`src/rtl/dmem_arbiter.sv`:
```
// Round-robin arbiter sharing one dmem port between the CPU and the DMA/loader,
// with a tag pipeline that steers returning read data back to its owner.
module dmem_arbiter #(
    parameter int ADDR_W = 12,
    parameter int DATA_W = 32,
    parameter int RD_LAT = 1
) (
    input  logic              clock,
    input  logic              reset,
    input  logic              cpu_req,
    input  logic              cpu_wren,
    input  logic [ADDR_W-1:0] cpu_addr,
    input  logic [DATA_W-1:0] cpu_data,
    output logic              cpu_gnt,
    output logic              cpu_rvalid,
    output logic [DATA_W-1:0] cpu_q,
    input  logic              dma_req,
    input  logic              dma_wren,
    input  logic [ADDR_W-1:0] dma_addr,
    input  logic [DATA_W-1:0] dma_data,
    output logic              dma_gnt,
    output logic              dma_rvalid,
    output logic [DATA_W-1:0] dma_q,
    output logic [ADDR_W-1:0] mem_address,
    output logic [DATA_W-1:0] mem_data,
    output logic              mem_wren,
    input  logic [DATA_W-1:0] mem_q
);

    typedef enum logic {
        OWNER_CPU = 1'b0,
        OWNER_DMA = 1'b1
    } owner_t;

    owner_t            last_owner;
    logic              any_gnt;
    logic              gnt_wren;
    logic [RD_LAT-1:0] pipe_valid;
    logic [RD_LAT-1:0] pipe_owner;

    // On conflict the side that did not win last time gets the port; reset blocks all grants.
    always_comb begin
        cpu_gnt = 1'b0;
        dma_gnt = 1'b0;
        if (!reset) begin
            if (cpu_req && (!dma_req || last_owner == OWNER_DMA)) begin
                cpu_gnt = 1'b1;
            end else if (dma_req) begin
                dma_gnt = 1'b1;
            end
        end
    end

    assign any_gnt     = cpu_gnt | dma_gnt;
    assign gnt_wren    = dma_gnt ? dma_wren : cpu_wren;
    assign mem_address = dma_gnt ? dma_addr : cpu_addr;
    assign mem_data    = dma_gnt ? dma_data : cpu_data;
    assign mem_wren    = any_gnt & gnt_wren;

    always_ff @(posedge clock) begin
        if (reset) begin
            last_owner <= OWNER_DMA;
            pipe_valid <= '0;
            pipe_owner <= '0;
        end else begin
            if (any_gnt) begin
                last_owner <= dma_gnt ? OWNER_DMA : OWNER_CPU;
            end
            pipe_valid[0] <= any_gnt & ~gnt_wren;
            pipe_owner[0] <= dma_gnt;
            for (int i = 1; i < RD_LAT; i++) begin
                pipe_valid[i] <= pipe_valid[i-1];
                pipe_owner[i] <= pipe_owner[i-1];
            end
        end
    end

    // Reads still in flight when reset rises must never surface as rvalid.
    assign cpu_rvalid = ~reset & pipe_valid[RD_LAT-1] & ~pipe_owner[RD_LAT-1];
    assign dma_rvalid = ~reset & pipe_valid[RD_LAT-1] &  pipe_owner[RD_LAT-1];
    assign cpu_q      = mem_q;
    assign dma_q      = mem_q;

endmodule

```
`config.mk`:
```
export PLATFORM = ihp-sg13g2
export DESIGN_NAME = dmem_arbiter
export DESIGN_NICKNAME = d
export VERILOG_FILES = /design/src/rtl/dmem_arbiter.sv
export SDC_FILE = /design/constraint.sdc
export NUM_CORES = 1
export LEC_CHECK = 0
export BUFFER_PORTS_ARGS = -buffer_cell sg13g2_buf_2
export CELL_PAD_IN_SITES_DETAIL_PLACEMENT = 0
export CELL_PAD_IN_SITES_GLOBAL_PLACEMENT = 1
export CORE_AREA = 20 20 131 134
export DETAILED_ROUTE_END_ITERATION = 8
export DIE_AREA = 0 0 151 154
export PLACE_DENSITY = 0.9
export SYNTH_ARGS = -nofsm -noshare
export SYNTH_HDL_FRONTEND = slang
export SYNTH_SLANG_ARGS = --single-unit
export TNS_END_PERCENT = 100
```
`constraint.sdc`:
```
create_clock -name clock -period 1.2 [get_ports clock]
set_clock_uncertainty 0.2 [all_clocks]
set_input_delay 0 -clock clock [delete_from_list [all_inputs] [get_ports clock]]
set_output_delay 0 -clock clock [all_outputs]
set_load 0.1 [all_outputs]
```
==> results.json, run 1 <==
{
  "fin_crit_sh": 1.030,
  "hold_path_end": "pipe_valid",
  "final_nets": 393,
  "synth_top_cell_by_area": "mux2_1",
  "wl_metal4_um": 3,
  "period_needed_ns": 1.235,
  "synth.avg_cell_area_um2": 13.14,
  "drv_fanout": 0,
  "grtUsageTotal": 0.05499,
  "viasPerCell": 4.511,
  "rows": 29,
  "worst_hold_startpoint": "dma_wren",
  "required_ns": 1.00,
  "arrival_ns": 1.04,
  "worst_pin_slew_ns": 0.8341,
  "topRoutingLayerUsed": "Metal4",
  "drc": 0,
  "yosysSeqAreaShare": 0.08165,
  "ir_drop_mv": 3.285,
  "stdcell_count": 266,
  "synth.top_cells.by_area": "mux2_1 38%, buf_1 26%, buf_16 10%",
  "tapCellCount": 0,
  "clock_latency_ns": 0.15,
  "cts_buffers": 3,
  "crit_cells": 7,
  "clock_path_buffers": 2,
  "htree_levels": 1,
  "ant_nets": 0,
  "grt_pass1_wl_um": 13310,
  "tns_ns": -0.6177,
  "start_kind": "flop",
  "routed_wirelength_um": 9982,
  "crit_buf_inv": 4,
  "synth_top_area_share": 0.3831,
  "fmax_mhz": 809.4,
  "p_leak_nw": 531.6,
  "antenna_found_initial": 0,
  "area_growth_pct": 178.3,
  "violations": "negative setup slack",
  "ys_seq_elements": 3,
  "wl_metal2_um": 5405,
  "cp_max_fo": 7,
  "drt-pass1-iter-count": 3,
  "whs_path_depth": 5,
  "pre_cts_ws_ns": -0.008722,
  "cts.clk_slew.worst_paths_ns": 0.03,
  "die_area_um2": 23250,
  "synth_cell_types": 18,
  "setup_slack_ns": -0.03544,
  "crit_path_end_kind": "output pin",
  "wl_metal3_um": 4573,
  "r2r_setup_slack_ns": 0.06,
  "ys_warn_count": 1,
  "multi_input_area_um2": 1020,
  "cpMaxStageDelayCell": "mux2_2",
  "die_y_um": 154,
  "grt_start_max_net_pins": 9,
  "dp_cells": 220,
  "die_w_um": 151,
  "cp_slowest_stage_delay_ns": 0.21,
  "r2r_cells": 5,
  "grt_pass1_vias": 1385,
  "crit_chain": "nand2_2 > nand3b_1 > buf_4 > buf_4 > buf_8 > mux2_2 > buf_16",
  "core-area_um2": 12100,
  "drive_gt1_frac": 0.7519,
  "rsz0062_at_grt": "true",
  "antenna_cells": 0,
  "crit_path_frequent_cell": "buf_4",
  "hpwl_um": 7644,
  "r2r_end": "last_owner",
  "pwr_density_cell_nw_per_um2": 381.4,
  "critPathTopFamily": "buffers and inverters",
  "numClockSinks": 3,
  "cts_tree": "built",
  "finalHoldViolations": 0,
  "slew_headroom": 0.6673,
  "port_buffers": 142,
  "r2r-start": "last_owner",
  "synth_ff_type": "dfrbpq_1",
  "synth_cells": 137,
  "start_util": 0.1487,
  "cap_violations": 0,
  "pin_count": 239,
  "fill_cells": 703,
  "status": "complete, but fails checks",
  "grt_overflow_total": 0,
  "setup_viol": 39,
  "drt_iter0_drc": 28,
  "hold_class": "primary input to flop",
  "vias": 1200,
  "finalMaxSlewViolations": 0,
  "regArea_um2": 148.8,
  "wire_per_inst_um": 37.53,
  "netlist_area_um2": 1800,
  "power_mw": 1.910,
  "worstSetupPathType": "flop to output pin",
  "place.gp.congestion": 0.6613,
  "clockRootBuffer": "buf_4"
}
## per-layer routing
layer | global-route usage | vias to the layer above
Metal1 | - | 648
Metal3 | 0.08920 | 2
Metal4 | 0 | 0
Metal2 | 0.1350 | 550
Metal5 | 0 | -
## layout by cell type (no fill, tap or decap)
master         Yosys  layout
a21oi_1            1       1
buf_1             64       1
buf_16             4      45
buf_2              0      99
buf_4              0       6
buf_8              1       6
dfrbpq_1           3       2
dfrbpq_2           0       1
dlygate4sd2_1      0       2
dlygate4sd3_1      0      36
inv_1              4       5
mux2_1            38       2
mux2_2             6      42
nand2_1            1       1
nand2_2            1       1
nand2b_1           2       2
nand3_1            3       3
nand3b_1           1       1
nor2_1             2       2
nor3_1             2       2
o21ai_1            2       2
or2_1              1       1
tiehi              1       3
## cell usage after synthesis, types with 2 or more instances
library cell,n
dfrbpq_1,3
mux2_1,38
mux2_2,6
nor3_1,2
nand2b_1,2
buf_1,64
o21ai_1,2
buf_16,4
nor2_1,2
nand3_1,3
inv_1,4
## flip-flops by register name (all words and copies together) (netlist names)
register,flops
pipe_owner,1
pipe_valid,1
last_owner,1
## tightest hold or removal path, stage by stage
cell           delay (ns)
buf_2                0.06
nor2_1               0.04
nand3_1              0.04
dlygate4sd2_1        0.19
o21ai_1              0.04
## cell families (layout without fill, tap and decap cells)
family                 after synthesis  count (layout)  share of synthesized area
and+or+nand+nor                     13              13                    0.06552
muxes                               44              44                     0.4496
other                                1               3                   0.004032
AOI/OAI and AO/OA                    3               3                    0.01512
buffers and inverters               73             200                     0.3841
DFF                                  3               3                    0.08165
## how the worst max path moves through the flow
stage               startpoint              to  slack [ns]
CTS                 last_owner     mem_data[8]       -0.04
global route        last_owner  mem_address[8]       -0.08
detailed placement  last_owner    mem_data[22]      -0.009
global placement    last_owner    mem_data[19]        0.02
floorplan           pipe_valid      cpu_rvalid       -0.13
finish              last_owner     mem_data[8]       -0.04
## power by group
group,internal [mW],switching [mW]
sequential,0.141,0.00192
combinational,0.669,0.971
clock,0.0931,0.0349
total,0.902,1.01
## per-stage QoR
stage	hold slack, ns	area, um^2	util
after floorplan	-0.1032	1814	-
after global placement	-0.1995	4119	0.3403
after detailed placement	-0.1995	4119	0.3403
after CTS	0.05446	5000	0.4132
after global routing	0.06913	5010	0.4139
final	0.05682	5010	0.4139
## final cells by class
| type | count | area share |
|---|---|---|
| flip-flops and latches | 3 | 0.02970 |
| inverters | 4 | 0.004346 |
| clock buffers | 3 | 0.008692 |
| clock inverters | 1 | 0.001087 |
| multi-input cells | 60 | 0.2036 |
| repair buffers | 192 | 0.7483 |
| tie cells | 3 | 0.004346 |
## timing repair
| item | 4_1_cts | 5_1_grt |
|---|---|---|
| cloned | 0 | 0 |
| setup endpoints to repair | 43 | 47 |
| setup buffers | 5 | 1 |
| endpoints found under the hold margin | 66 | 0 |
| pin swaps | 0 | 0 |
| hold buffers | 38 | 0 |
| gates resized for setup | 43 | 9 |
Note: power is estimated with default switching activity, not from simulation.
==> inputs of run 2 (changes only) <==
RECOVER_POWER = 50   (was not set)
SKIP_LAST_GASP = 1   (was not set)
==> results.json, run 2 (synthesized netlist as in run 1, its figures left out) <==
{
  "status": "complete, but fails checks",
  "wire_per_inst_um": 37.43,
  "setup_slack_ns": -0.03468,
  "clock_path_buffers": 2,
  "multi_input_area_um2": 1012,
  "vias": 1194,
  "grt_overflow_total": 0,
  "cts.clk_slew.worst_paths_ns": 0.03,
  "final_util": 0.4136,
  "wl_metal3_um": 4559,
  "drt_iter0_drc": 31,
  "power_mw": 1.908,
  "antenna_found_initial": 0,
  "grt_pass1_vias": 1384,
  "routed_wirelength_um": 9956,
  "finalHoldViolations": 0,
  "ir_drop_mv": 3.289,
  "place_area_um2": 4119,
  "cts_buffers": 3,
  "r2r_end": "pipe_valid",
  "fin_crit_sh": 1.029,
  "rsz0062_at_grt": "true",
  "clock_latency_ns": 0.15,
  "pin_count": 239,
  "whs_path_depth": 3,
  "die_area_um2": 23250,
  "fmax_mhz": 809.9,
  "r2r_setup_slack_ns": 0.04,
  "pwr_density_cell_nw_per_um2": 381.2,
  "grtUsageTotal": 0.05473,
  "slew_headroom": 0.6673,
  "core-area_um2": 12100,
  "mostFrequentLayoutCells": "99 x buf_2, 45 x buf_16, 38 x mux2_2, 38 x dlygate4sd3_1",
  "r2r_cells": 5,
  "die_y_um": 154,
  "die_w_um": 151,
  "fill_cells": 704,
  "final_area_um2": 5006,
  "largestRegisters": "last_owner x1, pipe_owner x1, pipe_valid x1",
  "p_leak_nw": 531.8,
  "required_ns": 1.00,
  "viasPerCell": 4.489,
  "place.gp.congestion": 0.6613,
  "numClockSinks": 3,
  "regArea_um2": 148.8,
  "final_nets": 393,
  "arrival_ns": 1.03,
  "cp-startpoint": "last_owner",
  "setup_viol": 39,
  "grt_start_max_net_pins": 9,
  "htree_levels": 1,
  "mostFrequentLayoutCell": "buf_2",
  "violations": "negative setup slack",
  "port_buffers": 142,
  "drive_gt1_frac": 0.7368,
  "rows": 29,
  "cp_max_fo": 7,
  "wl_metal2_um": 5392,
  "drv_fanout": 0,
  "worstSetupPathType": "flop to output pin",
  "grt_pass1_wl_um": 13230,
  "finalMaxSlewViolations": 0,
  "wl_metal4_um": 3,
  "hold_class": "primary input to output pin",
  "drt-pass1-iter-count": 4,
  "clockRootBuffer": "buf_4",
  "drc": 0,
  "hpwl_um": 7644,
  "worst_hold_startpoint": "cpu_addr[7]",
  "antenna_cells": 0,
  "hold_path_end": "mem_address[7]",
  "holdWs_ns": 0.06251,
  "start_util": 0.1487,
  "r2r-start": "last_owner",
  "tapCellCount": 0,
  "ant_nets": 0,
  "cts_tree": "built",
  "start_kind": "flop",
  "crit_path_end_kind": "output pin",
  "worst_pin_slew_ns": 0.8341,
  "period_needed_ns": 1.235,
  "area_growth_pct": 178.1,
  "cap_violations": 0
}
## run 2: cell count changes in the layout (fill, tap and decap cells not counted), sizes merged
| cell | delta |
|---|---|
| dlygate4sd2 | -2 |
| dlygate4sd3 | +2 |
## run 2: cell type report
class                      count  area share
clock buffer                   3    0.008699
clock inverter                 1    0.001087
inverter                       4    0.004349
multi-input combinational     60      0.2022
sequential                     3     0.02972
tie                            3    0.004349
timing repair buffer         192      0.7495
## run 2: stage by stage
stage	worst slack [ns]	setup TNS, ns	std cells
after floorplan	-0.1291	-0.2581	139
after global placement	0.02318	0	220
after detailed placement	-0.008722	-0.01039	220
after CTS	-0.03888	-0.9081	266
after global routing	-0.08393	-3.042	266
final	-0.03468	-0.5622	266
## run 2: critical path: stages, from the launching register on
cell	delay, ns
dfrbpq_2	0.19
nand2_2	0.05
nand3b_1	0.05
buf_4	0.10
buf_4	0.10
buf_8	0.08
mux2_2	0.21
buf_16	0.10
## run 2: timing repair
item                                   CTS  global route
endpoints found under the hold margin   66             0
setup buffers                            5             1
cloned                                   0             0
gates resized for setup                 38             8
pin swaps                                0             0
setup endpoints to repair               43            47
hold buffers                            38             0
## run 2: metal layers
metal / GRT usage / part of all wire / vias up
Metal1: - / - / 648
Metal2: 0.1339 / 0.54 / 544
Metal3: 0.08920 / 0.46 / 2
Metal4: 0 / 0.00030 / 0
Metal5: 0 / 0 / -
## run 2: how the worst max path moves through the flow
stage | endpoint | cells after the start
floorplan | cpu_rvalid | 2
global placement | mem_data[19] | 6
detailed placement | mem_data[22] | 6
CTS | mem_data[8] | 7
global route | mem_address[8] | 7
finish | mem_data[8] | 7
## run 2: where the power goes
part           internal [mW]  switching (mW)
clock network         0.0931          0.0336
logic                  0.667           0.971
registers              0.141         0.00192
==> inputs of run 3 (changes only) <==
REMOVE_ABC_BUFFERS = 1   (was not set)
==> results.json, run 3 (synthesized netlist as in run 1, its figures left out) <==
{
  "status": "complete, but fails checks",
  "violations": "negative setup slack",
  "worst_pin_slew_ns": 0.9567,
  "crit_chain": "nand2_2 > nand3b_1 > buf_4 > buf_8 > buf_8 > mux2_2 > buf_16",
  "setup_slack_ns": -0.03508,
  "globalRoutemetal2Util": 0.1662,
  "vias": 1433,
  "viasPerCell": 5.307,
  "cts_tree": "built",
  "clockRootBuffer": "buf_4",
  "grt_use_metal4": 0.001751,
  "r2r_setup_slack_ns": 0,
  "die_y_um": 154,
  "grt_pass1_wl_um": 17430,
  "fmax_mhz": 809.7,
  "start_util": 0.1487,
  "use_metal3": 0.1184,
  "antenna_cells": 0,
  "grt_pass1_vias": 1615,
  "grtUsageTotal": 0.07674,
  "clock_path_buffers": 2,
  "dp_cells": 221,
  "drt_iter0_drc": 63,
  "multi_input_area_um2": 1022,
  "die_area_um2": 23250,
  "antenna_found_initial": 0,
  "crit_path_end_kind": "output pin",
  "required_ns": 1.00,
  "pin_count": 239,
  "ant_nets": 0,
  "r2r_cells": 6,
  "power.internal_mw": 0.9187,
  "mostFrequentLayoutCell": "buf_2",
  "finalHoldViolations": 0,
  "wire_per_inst_um": 50.93,
  "worstSetupPathType": "flop to output pin",
  "cpMaxStageDelayCell": "mux2_2",
  "whs_path_depth": 5,
  "cap_violations": 0,
  "drt-pass1-iter-count": 4,
  "pwr_density_cell_nw_per_um2": 383.7,
  "period_needed_ns": 1.235,
  "rows": 29,
  "grt_overflow_total": 0,
  "final_nets": 397,
  "p_sw_frac": 0.5341,
  "slew_headroom": 0.6185,
  "pwr-share-comb": 0.862,
  "rsz0062_at_grt": "true",
  "core-area_um2": 12100,
  "clkPwrFrac": 0.066,
  "arrival_ns": 1.04,
  "stdcell_count": 270,
  "fin_crit_sh": 1.029,
  "drive_gt1_frac": 0.7444,
  "place.gp.congestion": 0.6238,
  "drc": 0,
  "r2r_end": "last_owner",
  "routed_wirelength_um": 13750,
  "area_growth_pct": 185.7,
  "cts.clk_slew.worst_paths_ns": 0.03,
  "hold_class": "primary input to flop",
  "crit_path_frequent_cell": "buf_8",
  "cp_slowest_stage_delay_ns": 0.20,
  "fill_cells": 713,
  "finalMaxSlewViolations": 0,
  "p_leak_nw": 524.2,
  "worst_hold_startpoint": "dma_req",
  "place_area_um2": 4144,
  "die_w_um": 151,
  "drv_fanout": 0,
  "pre_cts_ws_ns": -0.00002764,
  "r2r-start": "last_owner",
  "clock_latency_ns": 0.16,
  "ir_drop_mv": 2.587,
  "grt_start_max_net_pins": 9,
  "top_usage_layer": "Metal2",
  "numClockSinks": 3,
  "start_kind": "flop",
  "htree_levels": 1,
  "p_seq_frac": 0.072,
  "cp_max_fo": 4,
  "hpwl_um": 10490,
  "setup_viol": 48,
  "hold_path_end": "pipe_owner",
  "cts_buffers": 3,
  "port_buffers": 142,
  "final_area_um2": 5142,
  "tapCellCount": 0,
  "p_sw_mw": 1.054,
  "regArea_um2": 148.8,
  "largestRegisters": "last_owner x1, pipe_owner x1, pipe_valid x1",
  "mostFrequentLayoutCells": "98 x buf_2, 48 x buf_16, 43 x mux2_2, 38 x dlygate4sd3_1, 6 x buf_8"
}
-- run 3: cell types whose count changed in the layout (fill, tap and decap cells not counted) --
| cell | before | now |
|---|---|---|
| buf_2 | 99 | 98 |
| mux2_2 | 38 | 43 |
| buf_1 | 1 | 5 |
| buf_16 | 45 | 48 |
| buf_4 | 6 | 4 |
| mux2_1 | 6 | 1 |
-- run 3: power groups by stage --
stage,clock [mW],combinational (mW),sequential (mW)
floorplan,0,0.538,0.142
global placement,0,1.13,0.143
detailed placement,0,1.14,0.143
CTS,0.135,1.68,0.142
global route,0.143,1.72,0.143
finish,0.131,1.70,0.142
-- run 3: final cells by class --
class / instances / area share
clock buffers: 3 / 0.008469
clock inverters: 1 / 0.001059
inverters: 4 / 0.004234
multi-input cells: 60 / 0.1987
flip-flops and latches: 3 / 0.02893
tie cells: 3 / 0.004234
repair buffers: 196 / 0.7544
-- run 3: critical path: cells and delay by family (launching register included) --
| family | cells | cell delay [ns] |
|---|---|---|
| DFF | 1 | 0.19 |
| and+or+nand+nor | 2 | 0.10 |
| buffers and inverters | 4 | 0.39 |
| muxes | 1 | 0.20 |
-- run 3: worst max path at each step --
stage               slack (ns)        from      endpoint
detailed placement    -0.00003  last_owner   mem_data[9]
finish                   -0.04  last_owner   mem_data[9]
CTS                      -0.04  last_owner   mem_data[3]
global placement          0.05  last_owner  mem_data[18]
global route             -0.09  last_owner  mem_data[22]
floorplan                -1.59  last_owner       dma_gnt
-- run 3: per-layer routing --
metal / vias to the layer above / share of wire / wire length, um
Metal1: 656 / - / -
Metal5: - / 0.076 / 1048
Metal2: 707 / 0.50 / 6825
Metal3: 43 / 0.41 / 5683
Metal4: 27 / 0.014 / 192
-- run 3: metrics by stage --
step           hold WS [ns]  setup TNS (ns)  utilization  power, mW
2_1_floorplan       -0.2000          -57.86            -     0.6799
3_3_place_gp        -0.1994               0       0.3424      1.270
3_5_place_dp        -0.1994     -0.00002764       0.3424      1.282
4_1_cts             0.01846          -1.053       0.4222      1.959
5_1_grt             0.04344          -2.982       0.4249      2.003
6_report            0.02926         -0.9434       0.4249      1.973
-- run 3: what timing repair did --
item                                    in CTS  in global routing
hold buffers                                38                  0
resized for setup                           47                 10
setup buffers                                6                  1
endpoints found under the setup margin      45                 44
endpoints found under the hold margin       66                  0
